File: src/rtl/memory_frame_pkg.sv
// Shared definitions for the memory frame layout used by the writer and the
// read-back path: state encoding, fixed addresses and capacity helper.
//
// Frame layout in the SRAM:
//   addr 0       : byte count N of the last committed frame
//   addr 1..N    : payload bytes
//   addr N+1     : XOR checksum (only when MEMORY_WRITER_CHECKSUM_EN is set)

package memory_frame_pkg;

    typedef enum logic [2:0] {
        IDLE     = 3'd0,
        RECV     = 3'd1,
        WR_SUM   = 3'd2,
        WR_COUNT = 3'd3,
        DONE     = 3'd4
    } frame_state_t;

    localparam int COUNT_ADDR      = 0;
    localparam int FIRST_DATA_ADDR = 1;

    // Largest payload length that fits both the address space (address 0 is
    // reserved for the count) and the count word. One slot is given up when
    // a checksum byte follows the payload.
    function automatic int frame_max(input int addr_width,
                                     input int data_width,
                                     input bit sum_en);
        int a_max;
        int d_max;
        int m;
        a_max = (1 << addr_width) - 1;
        d_max = (1 << data_width) - 1;
        m     = (a_max < d_max) ? a_max : d_max;
        return sum_en ? (m - 1) : m;
    endfunction

endpackage

File: src/rtl/memory_writer.sv
// memory_writer: stores one byte-stream frame into a single-port SRAM.
// Payload is written to addresses 1..N as it arrives (one byte per cycle
// when the source streams), then the count N is written to address 0, and
// o_done pulses once the frame is complete in memory.
//
// Optional build macro: MEMORY_WRITER_CHECKSUM_EN
//   Adds a running XOR of the payload, written at address N+1 before the
//   count word. Capacity drops by one and o_done arrives one cycle later.
//
// state    | meaning
// ---------+-----------------------------------------------------------
// IDLE     | waiting for the first byte of a frame
// RECV     | accepting payload bytes, writing each at r_ptr
// WR_SUM   | writing the payload XOR after the last byte (checksum build)
// WR_COUNT | writing the byte count to address 0
// DONE     | frame committed; o_done registers high on leaving this state

module memory_writer
    import memory_frame_pkg::*;
#(
    parameter int DATA_WIDTH = 8,
    parameter int ADDR_WIDTH = 8
) (
    input  logic                  i_clk,
    input  logic                  i_resetn,
    input  logic [DATA_WIDTH-1:0] i_data,
    input  logic                  i_valid,
    input  logic                  i_last,
    output logic                  o_ready,
    output logic                  o_done,
    output logic [DATA_WIDTH-1:0] o_count,
    output logic                  o_overflow,
    output logic                  csb0,
    output logic                  web0,
    output logic [ADDR_WIDTH-1:0] addr0,
    output logic [DATA_WIDTH-1:0] din0
);

`ifdef MEMORY_WRITER_CHECKSUM_EN
    localparam bit           SUM_EN        = 1'b1;
    localparam frame_state_t AFTER_PAYLOAD = WR_SUM;
`else
    localparam bit           SUM_EN        = 1'b0;
    localparam frame_state_t AFTER_PAYLOAD = WR_COUNT;
`endif

    localparam int                    MAX_INT    = frame_max(ADDR_WIDTH, DATA_WIDTH, SUM_EN);
    localparam logic [DATA_WIDTH-1:0] MAX_COUNT  = DATA_WIDTH'(MAX_INT);
    localparam logic [DATA_WIDTH-1:0] ONE_COUNT  = DATA_WIDTH'(1);
    localparam logic [ADDR_WIDTH-1:0] ADDR_COUNT = ADDR_WIDTH'(COUNT_ADDR);
    localparam logic [ADDR_WIDTH-1:0] ADDR_FIRST = ADDR_WIDTH'(FIRST_DATA_ADDR);
    localparam logic [ADDR_WIDTH-1:0] ONE_ADDR   = ADDR_WIDTH'(1);

    frame_state_t          r_state;
    frame_state_t          w_state_nxt;

    logic [ADDR_WIDTH-1:0] r_ptr;
    logic [ADDR_WIDTH-1:0] w_ptr_nxt;
    logic [DATA_WIDTH-1:0] r_count;
    logic [DATA_WIDTH-1:0] w_count_nxt;
    logic                  r_overflow;
    logic                  w_overflow_nxt;
    logic                  r_done;
    logic                  w_done_nxt;
    logic                  r_csb;
    logic                  w_csb_nxt;
    logic                  r_web;
    logic                  w_web_nxt;
    logic [ADDR_WIDTH-1:0] r_addr;
    logic [ADDR_WIDTH-1:0] w_addr_nxt;
    logic [DATA_WIDTH-1:0] r_din;
    logic [DATA_WIDTH-1:0] w_din_nxt;

`ifdef MEMORY_WRITER_CHECKSUM_EN
    logic [DATA_WIDTH-1:0] r_sum;
    logic [DATA_WIDTH-1:0] w_sum_nxt;
`endif

    logic                  w_full;
    logic                  w_ready;
    logic                  w_fire;
    logic [DATA_WIDTH-1:0] w_count_inc;

    // A finished frame's count does not block the next one: fullness only
    // matters while a frame is being received.
    assign w_full      = (r_state == RECV) && (r_count == MAX_COUNT);
    assign w_ready     = ((r_state == IDLE) || (r_state == RECV)) && !w_full;
    assign w_fire      = i_valid && w_ready;
    assign w_count_inc = r_count + ONE_COUNT;

    assign o_ready    = w_ready;
    assign o_done     = r_done;
    assign o_count    = r_count;
    assign o_overflow = r_overflow;
    assign csb0       = r_csb;
    assign web0       = r_web;
    assign addr0      = r_addr;
    assign din0       = r_din;

    // State register.
    always_ff @(posedge i_clk) begin
        if (!i_resetn) begin
            r_state <= IDLE;
        end else begin
            r_state <= w_state_nxt;
        end
    end

    // Next-state and next datapath values; SRAM strobes default to idle so
    // every write lasts exactly one cycle.
    always_comb begin
        w_state_nxt    = r_state;
        w_ptr_nxt      = r_ptr;
        w_count_nxt    = r_count;
        w_overflow_nxt = r_overflow;
        w_done_nxt     = 1'b0;
        w_csb_nxt      = 1'b1;
        w_web_nxt      = 1'b1;
        w_addr_nxt     = r_addr;
        w_din_nxt      = r_din;
`ifdef MEMORY_WRITER_CHECKSUM_EN
        w_sum_nxt      = r_sum;
`endif

        case (r_state)
            IDLE: begin
                if (w_fire) begin
                    w_overflow_nxt = 1'b0;
                    w_count_nxt    = ONE_COUNT;
                    w_csb_nxt      = 1'b0;
                    w_web_nxt      = 1'b0;
                    w_addr_nxt     = ADDR_FIRST;
                    w_din_nxt      = i_data;
                    w_ptr_nxt      = ADDR_FIRST + ONE_ADDR;
`ifdef MEMORY_WRITER_CHECKSUM_EN
                    w_sum_nxt      = i_data;
`endif
                    if (i_last || (MAX_COUNT == ONE_COUNT)) begin
                        w_state_nxt = AFTER_PAYLOAD;
                    end else begin
                        w_state_nxt = RECV;
                    end
                end
            end

            RECV: begin
                if (w_fire) begin
                    w_count_nxt = w_count_inc;
                    w_csb_nxt   = 1'b0;
                    w_web_nxt   = 1'b0;
                    w_addr_nxt  = r_ptr;
                    w_din_nxt   = i_data;
                    w_ptr_nxt   = r_ptr + ONE_ADDR;
`ifdef MEMORY_WRITER_CHECKSUM_EN
                    w_sum_nxt   = r_sum ^ i_data;
`endif
                    if (i_last) begin
                        w_state_nxt = AFTER_PAYLOAD;
                    end else if (w_count_inc == MAX_COUNT) begin
                        // Capacity reached without i_last: close the frame
                        // here; the rest of the stream starts a new frame.
                        w_overflow_nxt = 1'b1;
                        w_state_nxt    = AFTER_PAYLOAD;
                    end
                end
            end

`ifdef MEMORY_WRITER_CHECKSUM_EN
            WR_SUM: begin
                // r_ptr already points one past the last payload byte.
                w_csb_nxt   = 1'b0;
                w_web_nxt   = 1'b0;
                w_addr_nxt  = r_ptr;
                w_din_nxt   = r_sum;
                w_state_nxt = WR_COUNT;
            end
`endif

            WR_COUNT: begin
                w_csb_nxt   = 1'b0;
                w_web_nxt   = 1'b0;
                w_addr_nxt  = ADDR_COUNT;
                w_din_nxt   = r_count;
                w_state_nxt = DONE;
            end

            DONE: begin
                w_done_nxt  = 1'b1;
                w_state_nxt = IDLE;
            end

            default: begin
                w_state_nxt = IDLE;
            end
        endcase
    end

    // Datapath and SRAM interface registers.
    always_ff @(posedge i_clk) begin
        if (!i_resetn) begin
            r_ptr      <= ADDR_FIRST;
            r_count    <= '0;
            r_overflow <= 1'b0;
            r_done     <= 1'b0;
            r_csb      <= 1'b1;
            r_web      <= 1'b1;
            r_addr     <= '0;
            r_din      <= '0;
        end else begin
            r_ptr      <= w_ptr_nxt;
            r_count    <= w_count_nxt;
            r_overflow <= w_overflow_nxt;
            r_done     <= w_done_nxt;
            r_csb      <= w_csb_nxt;
            r_web      <= w_web_nxt;
            r_addr     <= w_addr_nxt;
            r_din      <= w_din_nxt;
        end
    end

`ifdef MEMORY_WRITER_CHECKSUM_EN
    // Running XOR of the current frame's payload.
    always_ff @(posedge i_clk) begin
        if (!i_resetn) begin
            r_sum <= '0;
        end else begin
            r_sum <= w_sum_nxt;
        end
    end
`endif

endmodule
File: config.mk
export PLATFORM = asap7
export DESIGN_NAME = memory_writer
export DESIGN_NICKNAME = d
export VERILOG_FILES = /design/src/rtl/memory_frame_pkg.sv /design/src/rtl/memory_writer.sv
export SDC_FILE = /design/constraint.sdc
export NUM_CORES = 1
export LEC_CHECK = 0
export BUFFER_PORTS_ARGS = -buffer_cell BUFx2_ASAP7_75t_R
export CAP_MARGIN = 25
export CELL_PAD_IN_SITES_DETAIL_PLACEMENT = 1
export CELL_PAD_IN_SITES_GLOBAL_PLACEMENT = 1
export CORE_MARGIN = 1
export CORE_UTILIZATION = 40
export CORNER = WC
export CTS_BUF_LIST = BUFx8_ASAP7_75t_R
export CTS_CLUSTER_DIAMETER = 15
export DETAILED_ROUTE_END_ITERATION = 8
export PLACE_DENSITY = 0.82
export SLEW_MARGIN = 40
export SYNTH_ARGS = -nofsm -noshare
export SYNTH_HDL_FRONTEND = slang
export SYNTH_SLANG_ARGS = --single-unit
File: constraint.sdc
# times in ps, capacitances in fF
create_clock -name i_clk -period 400 [get_ports i_clk]
set_input_delay 20 -clock i_clk [delete_from_list [all_inputs] [get_ports i_clk]]
set_output_delay 20 -clock i_clk [all_outputs]
set_load 1 [all_outputs]
==> run_results.csv, run 1 <==
group,metric,value,unit
critical_path,ff2ff_setup_slack,22,ps
global_routing,grt_max_degree,17,
critical_path,cp-end-kind,"primary output",
power,max-vdd-ir-drop,0.001877,V
floorplanning,core_area,75.58,um^2
clocking,cts_tree,"built",
clocking,clockRootBuffer,"BUFx8",
synth,dominantRegCellSynth,"DFFHQNx1",
routing,drc,0,
power,power_leakage,419.6,nW
clocking,postCtsSetupBuffers,0,
sta,finalCritPeriodShare,94.57,%
critical_path,cp_common_cell,"BUFx2",
place,place_ws,11.28,ps
synth,postSynthAreaPerCell,0.1296,um^2
critical_path,start_kind,"flip-flop",
floorplanning,start_util,41.15,%
critical_path,crit_fanout,10,
routing,route.m3.wl,284,um
critical_path,required,380,ps
clocking,path_clk_slew,23,ps
critical_path,cp-startpoint,"r_state[1]$_SDFFE_PN0P_",
critical_path,cp_slowest_stage_delay,92,ps
synth,syn_inst,240,
sta,hold_viol_final,0,
critical_path,r2r-end,"r_ptr[7]$_SDFFE_PN0P_",
synth,yosysWarnings,1,
sta,max_freq,2.644,GHz
place,placedCellCount,320,
synth,yosys-top-cells-area,"DFFHQNx1 36%, OA211x2 7.1%, AO21x1 5.1%",
critical_path,cp_num_buf_inv,2,
critical_path,cp_top_family,"buffers and inverters",
finish,instances_no_fill,330,
clocking,clockBufferDepth,2,
routing,wl_m2,228,um
sta,finalSetupViolCount,0,
sta,period_needed,378.3,ps
synth,synth_top_area_cell,"DFFHQNx1",
synth,synth.most_common_cell,"DFFHQNx1",
worst_hold_path,min_to,"o_overflow$_SDFFE_PN0P_",
global_routing,grt_pass1_wl,982,um
critical_path,cp.arrival,358,ps
synth,synth_commonest_cells,"38 x DFFHQNx1, 32 x INVx1, 19 x OA211x2",
finish,final_nets,277,
outcome,status,"completed",
critical_path,crit_chain,"BUFx2 -> AND2x2 -> OA21x2 -> BUFx2",
worst_hold_path,min_path_type,"primary input to flip-flop",
synth,synth-simple-area-share,19.32,%
floorplanning,rows,32,
synth,synth-seq-cells,38,
finish,area_delta_synth_final,10.17,%
sta,hold_ws,14.64,ps
place,gp_congestion,0.5054,
routing,wirelength,583,um
finish,drive_gt1_share,42.86,%
routing,drtIter0Drc,47,
place,io_buffers,40,
clocking,h-tree-depth,2,
worst_hold_path,hold_path_depth,4,
sta,drv_slew,0,
sta,slew_headroom,60.45,%
synth,synth_cell_types,28,
synth,syn_area,31.10,um^2
critical_path,ff2ff_path_depth,5,
critical_path,slowest_stage,"DFFHQNx1",
worst_hold_path,hold_start,"i_last",
clocking,clock_sinks,38,
critical_path,path_class,"flip-flop to primary output",
synth,synth_xor_area_share,0,%
routing,viasPerCell,6.564,
synth,yosysSeqAreaShare,35.63,%
clocking,clkLatencyLatePin,67,ps
place,dp_hpwl,450.6,um
run,cap_violations,0,
sta,rsz0062_at_grt,"no",
synth,yosys.area_share.adder,0,%
critical_path,worstReg2RegStart,"o_count[0]$_SDFFE_PN0P_",
sta,skew,3.406,ps
finish,antennaDiodeCount,0,
routing,dr_wl_m4,53,um
floorplanning,dieArea,117.0,um^2
sta,worstMarginPinSlew,126.6,ps
synth,syn-num-nets,252,
routing,top_layer,"M5",
synth,synth-compound-area-share,27.00,%
global_routing,grt_pass1_vias,2146,
sta,worst_slack,21.73,ps
synth,synth_top_area_share,35.63,%
critical_path,worst-path-stages,4,
floorplanning,boundaryPins,41,
routing,ant_nets,0,
sta,finalSetupTns,0,ps
global_routing,gr-usage-all-layers,6.563,%
routing,wl_per_cell,1.767,um
floorplanning,dieWidth,10.82,um
power,power_density,5501,nW/um^2
routing,vias,2166,
floorplanning,fp.dieH,10.82,um
global_routing,overflow,0,
synth,ys_async_sr_fraction,0,%
routing,firstDrtPassIters,3,
clocking,cts-buffers-inserted,5,
synth,synth_comb_area_leader,"compound AO/OA/AOI/OAI gates",
layer usage:
| layer | track usage (%) | vias to the layer above |
|---|---|---|
| M7 | 0 | - |
| M5 | 1.815 | 0 |
| M3 | 13.20 | 98 |
| M2 | 14.44 | 1191 |
| M4 | 2.424 | 24 |
| M1 | - | 853 |
| M6 | 0 | 0 |
flip-flops by register name, summed over array words and instances, names as in the netlist:
name        flops
r_ptr           8
o_overflow      1
r_state         3
web0            1
addr0           8
o_count         8
din0            8
o_done          1
worst reg2reg max path, stage by stage (launching register included):
cell      delay (ps)
DFFHQNx1         117
NOR3x2            40
AO31x2            70
BUFx3             63
OR3x1             34
AND3x1            36
layout by cell type, fill, tap and decap left out, drive strengths merged:
master  synthesis  routed
BUF            41      64
DFFHQN         38      38
INV            33      36
OA211          19      19
AO21           18      18
OR3            15      15
OAI21          13      13
AOI21          11      11
NOR2            8       8
OA33            7       7
AND3            6       6
OR2             6       6
NAND2           5       5
AND4            5       5
NOR3            3       3
AND2            2       2
AO31            2       2
NAND3           2       2
OR5             2       2
OR4             2       2
OA21            1       1
OA31            1       1
layout make-up:
type,instances,area [um^2]
Timing Repair Buffer,59,4.330
Clock inverter,3,0.1895
Fill cell,508,41.32
Tap cell,64,1.866
Inverter,33,1.458
Multi-Input combinational cell,128,14.46
Clock buffer,5,0.8748
Sequential cell,38,11.08
cells by family (layout without fill, tap and decap cells):
kind of cell / after synthesis / count (layout)
compound gates: 72 / 72
buf+inv: 74 / 100
flops: 38 / 38
simple gates: 56 / 56
repair_timing:
action / 4_1_cts / 5_1_grt
gates resized for setup: 0 / 1
endpoints found under the hold margin: 2 / 0
hold buffers: 2 / 0
endpoints found under the setup margin: 0 / 5
power by group:
| part | internal, mW | leakage, nW | switching, mW |
|---|---|---|---|
| Clock | 0.0351 | 19.0 | 0.0308 |
| Sequential | 0.0927 | 101 | 0.00263 |
| Combinational | 0.0126 | 299 | 0.0143 |
| Total | 0.140 | 420 | 0.0477 |
through the flow:
| stage | utilization, % | cell area (um^2) | total power [mW] |
|---|---|---|---|
| floorplan | - | 31.10 | 0.1229 |
| global placement | 43.65 | 32.99 | 0.1247 |
| detailed placement | 43.65 | 32.99 | 0.1252 |
| CTS | 45.25 | 34.20 | 0.1889 |
| global route | 45.33 | 34.26 | 0.1931 |
| finish | 45.33 | 34.26 | 0.1885 |
worst max path at each step:
stage                                        to  slack, ps
after floorplan           addr0[0]$_SDFFE_PN0P_         46
after global routing                    o_ready          8
final                                   o_ready         22
after detailed placement   din0[5]$_SDFFE_PN0P_         11
after CTS                  din0[5]$_SDFFE_PN0P_         14
after global placement     din0[3]$_SDFFE_PN0P_         19
(Power assumes the default switching activity.)
==> run 2, diff against run 1 <==
--- a/config.mk
+++ b/config.mk
@@ -9,7 +9,7 @@
 export CAP_MARGIN = 25
 export CELL_PAD_IN_SITES_DETAIL_PLACEMENT = 1
 export CELL_PAD_IN_SITES_GLOBAL_PLACEMENT = 1
-export CORE_MARGIN = 1
+export CORE_MARGIN = 2
 export CORE_UTILIZATION = 40
 export CORNER = WC
 export CTS_BUF_LIST = BUFx8_ASAP7_75t_R
==> run 2 against run 1 <==
Final cell count did not move. Highest routed layer unchanged. Register-to-register slack got worse by 2 ps. Largest power group unchanged. Clock power grew 9.6%. Critical endpoint is now din0[5]$_SDFFE_PN0P_. Global-route usage is 1.8 points lower.
==> run_results.csv, run 2 (synthesis gave the netlist of run 1 again) <==
group,metric,value,unit
clocking,clockRootBuffer,"BUFx8",
critical_path,start_kind,"flip-flop",
routing,drc,0,
place,dp_hpwl,494.5,um
finish,final_nets,277,
power,internal_power,0.1466,mW
critical_path,required,449,ps
sta,finalSetupViolCount,0,
critical_path,r2r-end,"din0[5]$_SDFFE_PN0P_",
sta,hold_viol_final,0,
finish,final_core_util,45.45,%
sta,hold_ws,1.439,ps
clocking,clkLatencyLatePin,68,ps
critical_path,ff2ff_path_depth,4,
routing,ant_nets,0,
clocking,cts_tree,"built",
clocking,clockBufferDepth,2,
routing,firstDrtPassIters,4,
global_routing,gr-usage-all-layers,4.722,%
clocking,h-tree-depth,2,
critical_path,worstReg2RegStart,"r_state[0]$_SDFFE_PN0P_",
floorplanning,boundaryPins,41,
power,max-vdd-ir-drop,0.001994,V
power,power_density,5665,nW/um^2
outcome,status,"completed",
place,place_ws,15.71,ps
critical_path,ff2ff_setup_slack,20,ps
sta,period_needed,380.0,ps
finish,mostFrequentLayoutCell,"BUFx2",
critical_path,cp_top_family,"simple AND/OR/NAND/NOR gates",
finish,fillers,529,
routing,drtIter0Drc,42,
routing,wirelength,620,um
routing,vias,2123,
routing,viasPerCell,6.433,
critical_path,cp_num_buf_inv,1,
finish,layout_common_cells,"56 x BUFx2, 38 x DFFHQNx1, 32 x INVx1",
floorplanning,fp.dieH,12.82,um
power,p_switching,0.04760,mW
clocking,path_clk_slew,24,ps
sta,worstMarginPinSlew,127.1,ps
routing,wl_per_cell,1.879,um
power,swShare,24.46,%
clocking,postCtsSetupBuffers,0,
critical_path,cp_slowest_stage_delay,102,ps
critical_path,crit_chain,"BUFx2 -> OR3x1 -> NAND2x1 -> OA211x2",
critical_path,cp-startpoint,"r_state[0]$_SDFFE_PN0P_",
sta,drv_slew,0,
finish,area_delta_synth_final,10.46,%
place,gp_congestion,0.5165,
sta,rsz0062_at_grt,"no",
sta,max_freq,2.631,GHz
critical_path,cp-end-kind,"flip-flop",
global_routing,grt_pass1_wl,1.016,mm
place,io_buffers,40,
power,p_comb_share,14.0,%
finish,antennaDiodeCount,0,
sta,slew_headroom,60.29,%
clocking,clock_sinks,38,
clocking,cts-buffers-inserted,5,
sta,finalSetupTns,0,ps
power,p_seq_share,48.9,%
sta,finalCritPeriodShare,95.00,%
worst_hold_path,hold_start,"i_resetn",
worst_hold_path,min_to,"r_ptr[0]$_SDFFE_PN1P_",
floorplanning,start_util,41.15,%
power,p_clk_share,37.1,%
worst_hold_path,hold_path_depth,2,
critical_path,crit_fanout,10,
global_routing,grt_pass1_vias,2054,
power,power_leakage,422.8,nW
critical_path,path_class,"flip-flop to flip-flop",
sta,worst_slack,19.99,ps
floorplanning,dieArea,164.3,um^2
worst_hold_path,min_path_type,"primary input to flip-flop",
critical_path,cp.arrival,429,ps
floorplanning,dieWidth,12.82,um
floorplanning,core_area,75.58,um^2
floorplanning,rows,32,
global_routing,overflow,0,
sta,skew,3.414,ps
finish,drive_gt1_share,42.48,%
global_routing,grt_max_degree,17,
critical_path,slowest_stage,"DFFHQNx1",
run,cap_violations,0,
[run 2: worst max path at each step]
stage	endpoint	slack, ps	depth (start not counted)
final	din0[5]$_SDFFE_PN0P_	20	4
after global routing	din0[2]$_SDFFE_PN0P_	2	4
after CTS	o_ready	6	4
after detailed placement	din0[5]$_SDFFE_PN0P_	16	4
after global placement	r_ptr[7]$_SDFFE_PN0P_	20	5
after floorplan	addr0[0]$_SDFFE_PN0P_	46	6
[run 2: timing repair]
| item | 4_1_cts | 5_1_grt |
|---|---|---|
| hold endpoints to repair | 1 | 0 |
| hold buffers | 1 | 0 |
| endpoints found under the setup margin | 0 | 1 |
| gates resized for setup | 0 | 1 |
[run 2: power groups by stage]
stage / Combinational, mW / Sequential [mW] / Clock [mW]
2_1_floorplan: 0.0257 / 0.0972 / 0
3_3_place_gp: 0.0271 / 0.0980 / 0
3_5_place_dp: 0.0274 / 0.0981 / 0
4_1_cts: 0.0276 / 0.0952 / 0.0732
5_1_grt: 0.0290 / 0.0954 / 0.0760
6_report: 0.0272 / 0.0952 / 0.0722
[run 2: area by class of cell]
class	instances	area, um^2	share of cell area [%]
multi-input cells	128	14.41	41.94
flip-flops and latches	38	11.08	32.26
repair buffers	59	4.345	12.65
well taps	64	1.866	5.433
inverters	33	1.458	4.244
clock buffers	6	1.050	3.056
clock inverters	2	0.1458	0.4244
[run 2: per-layer routing]
layer  wire length, um  GRT usage (%)
M2                 249          10.71
M3                 288          9.089
M4                  64          1.860
M5                  17          1.263
M6                   0              0
M7                   0              0
[run 2: metrics by stage]
stage / cell area, um^2 / std cells / power, mW
after CTS: 34.34 / 330 / 0.1961
after floorplan: 31.10 / 240 / 0.1229
after detailed placement: 33.07 / 321 / 0.1255
final: 34.35 / 330 / 0.1946
after global placement: 33.07 / 321 / 0.1251
after global routing: 34.35 / 330 / 0.2004
==> run 3, diff against run 2 <==
--- a/config.mk
+++ b/config.mk
@@ -5,7 +5,7 @@
 export SDC_FILE = /design/constraint.sdc
 export NUM_CORES = 1
 export LEC_CHECK = 0
-export BUFFER_PORTS_ARGS = -buffer_cell BUFx2_ASAP7_75t_R
+export BUFFER_PORTS_ARGS = -buffer_cell BUFx4_ASAP7_75t_R
 export CAP_MARGIN = 25
 export CELL_PAD_IN_SITES_DETAIL_PLACEMENT = 1
 export CELL_PAD_IN_SITES_GLOBAL_PLACEMENT = 1
==> run 3 against run 2 <==
Design area is 3.9% higher. Critical endpoint is now o_overflow$_SDFFE_PN0P_. Utilization is 1.8 points higher. Sequential share of layout area down 1.2 points. Largest power group unchanged. Routed wire length fell by 0.48%. Register-to-register slack worse by 9.7 ps. Largest cell class unchanged. Critical path type unchanged. Maximum frequency is 2.5% lower. Total power grew 0.41%.
==> run_results.csv, run 3 (synthesis gave the netlist of run 1 again) <==
group,metric,value,unit
sta,rsz0062_at_grt,"no",
sta,drv_slew,0,
floorplanning,rows,32,
power,power,0.1954,mW
sta,max_freq,2.566,GHz
finish,layout_common_cells,"40 x BUFx4, 38 x DFFHQNx1, 32 x INVx1",
power,max-vdd-ir-drop,0.001672,V
floorplanning,dieWidth,12.82,um
place,io_buffers,40,
worst_hold_path,min_path_type,"primary input to flip-flop",
floorplanning,core_area,75.58,um^2
global_routing,gr-usage-all-layers,4.732,%
power,power_density,5476,nW/um^2
finish,drive_gt1_share,42.91,%
clocking,clock_sinks,38,
critical_path,cp-end-kind,"flip-flop",
floorplanning,dieArea,164.3,um^2
power,power_leakage,477.8,nW
run,cap_violations,0,
place,dp_hpwl,494.9,um
clocking,clockRootBuffer,"BUFx8",
routing,drtIter0Drc,51,
finish,fillers,503,
routing,firstDrtPassIters,2,
clocking,postCtsSetupBuffers,0,
finish,area_delta_synth_final,14.72,%
finish,antennaDiodeCount,0,
place,gp_congestion,0.5276,
sta,worstMarginPinSlew,127.9,ps
finish,mostFrequentLayoutCell,"BUFx4",
routing,vias,2143,
finish,final_nets,279,
routing,wl_per_cell,1.858,um
clocking,h-tree-depth,2,
outcome,status,"completed",
sta,skew,3.480,ps
sta,finalSetupTns,0,ps
clocking,clockBufferDepth,2,
sta,hold_viol_final,0,
routing,drc,0,
clocking,clkLatencyLatePin,69,ps
critical_path,path_class,"flip-flop to flip-flop",
clocking,cts_tree,"built",
global_routing,grt_max_degree,17,
floorplanning,fp.dieH,12.82,um
global_routing,grt_pass1_vias,2080,
critical_path,start_kind,"flip-flop",
clocking,path_clk_slew,25,ps
floorplanning,boundaryPins,41,
sta,period_needed,389.7,ps
critical_path,cp_num_buf_inv,1,
global_routing,grt_pass1_wl,1.012,mm
critical_path,cp_top_family,"simple AND/OR/NAND/NOR gates",
routing,viasPerCell,6.455,
sta,finalSetupViolCount,0,
sta,slew_headroom,60.03,%
sta,finalCritPeriodShare,97.42,%
routing,wirelength,617,um
critical_path,cp_slowest_stage_delay,120,ps
critical_path,crit_fanout,6,
critical_path,cp.arrival,437,ps
clocking,cts-buffers-inserted,5,
critical_path,crit_chain,"BUFx2 -> OR2x2 -> OR5x1 -> OR3x1 -> AOI21x1",
routing,ant_nets,0,
critical_path,required,447,ps
critical_path,slowest_stage,"DFFHQNx1",
global_routing,overflow,0,
floorplanning,start_util,41.15,%
==> run 3: worst min-delay path, cell delays in order <==
cell     delay [ps]
BUFx2            19
BUFx4            46
NAND3x1          17
==> run 3: cell type report <==
type                    instances  area, um^2  share of cell area [%]
multi-input cells             128       14.41                   40.38
flip-flops and latches         38       11.08                   31.06
repair buffers                 61       5.745                   16.10
well taps                      64       1.866                   5.231
inverters                      33       1.458                   4.087
clock buffers                   5      0.8748                   2.452
clock inverters                 3      0.2479                  0.6947
==> run 3: repair_timing <==
item | CTS | global route
gates resized for setup | 0 | 2
endpoints found under the setup margin | 0 | 1
hold buffers | 2 | 0
hold endpoints to repair | 2 | 0
==> run 3: worst paths after layout <==
kind / slack (ps) / startpoint / end / cells past startpoint
max: 10 / o_count[6]$_SDFFE_PN0P_ / o_overflow$_SDFFE_PN0P_ / 5
min: 14 / i_resetn / r_ptr[0]$_SDFFE_PN1P_ / 3
min reg2reg: 80 / o_overflow$_SDFFE_PN0P_ / o_overflow$_SDFFE_PN0P_ / 1
max reg2reg: 10 / o_count[6]$_SDFFE_PN0P_ / o_overflow$_SDFFE_PN0P_ / 5
==> run 3: power by group <==
| group | switching, mW | internal [mW] | leakage (nW) | total (mW) |
|---|---|---|---|---|
| combinational | 0.0143 | 0.0155 | 356 | 0.0302 |
| clock | 0.0339 | 0.0361 | 20.4 | 0.0700 |
| sequential | 0.00244 | 0.0926 | 101 | 0.0952 |
| total | 0.0507 | 0.144 | 478 | 0.195 |
==> run 3: layer usage <==
metal / part of all wire, % / wire, um / track usage [%] / vias up
M7: 0 / 0 / 0 / -
M6: 0 / 0 / 0 / 0
M5: 3.1 / 19 / 1.486 / 0
M4: 9.6 / 59 / 2.295 / 23
M3: 48 / 297 / 9.199 / 100
M2: 39 / 240 / 10.05 / 1163
M1: - / - / - / 857
==> run 3: stage by stage <==
stage	util, %	worst slack [ps]	instance area (um^2)	hold slack (ps)	std cells
final	47.20	10.32	35.68	14.50	332
after global routing	47.20	1.944	35.68	14.82	332
after global placement	45.49	16.81	34.38	66.25	322
after CTS	47.16	6.128	35.65	13.76	332
after floorplan	-	46.00	31.10	36.62	240
after detailed placement	45.49	10.65	34.38	66.81	322
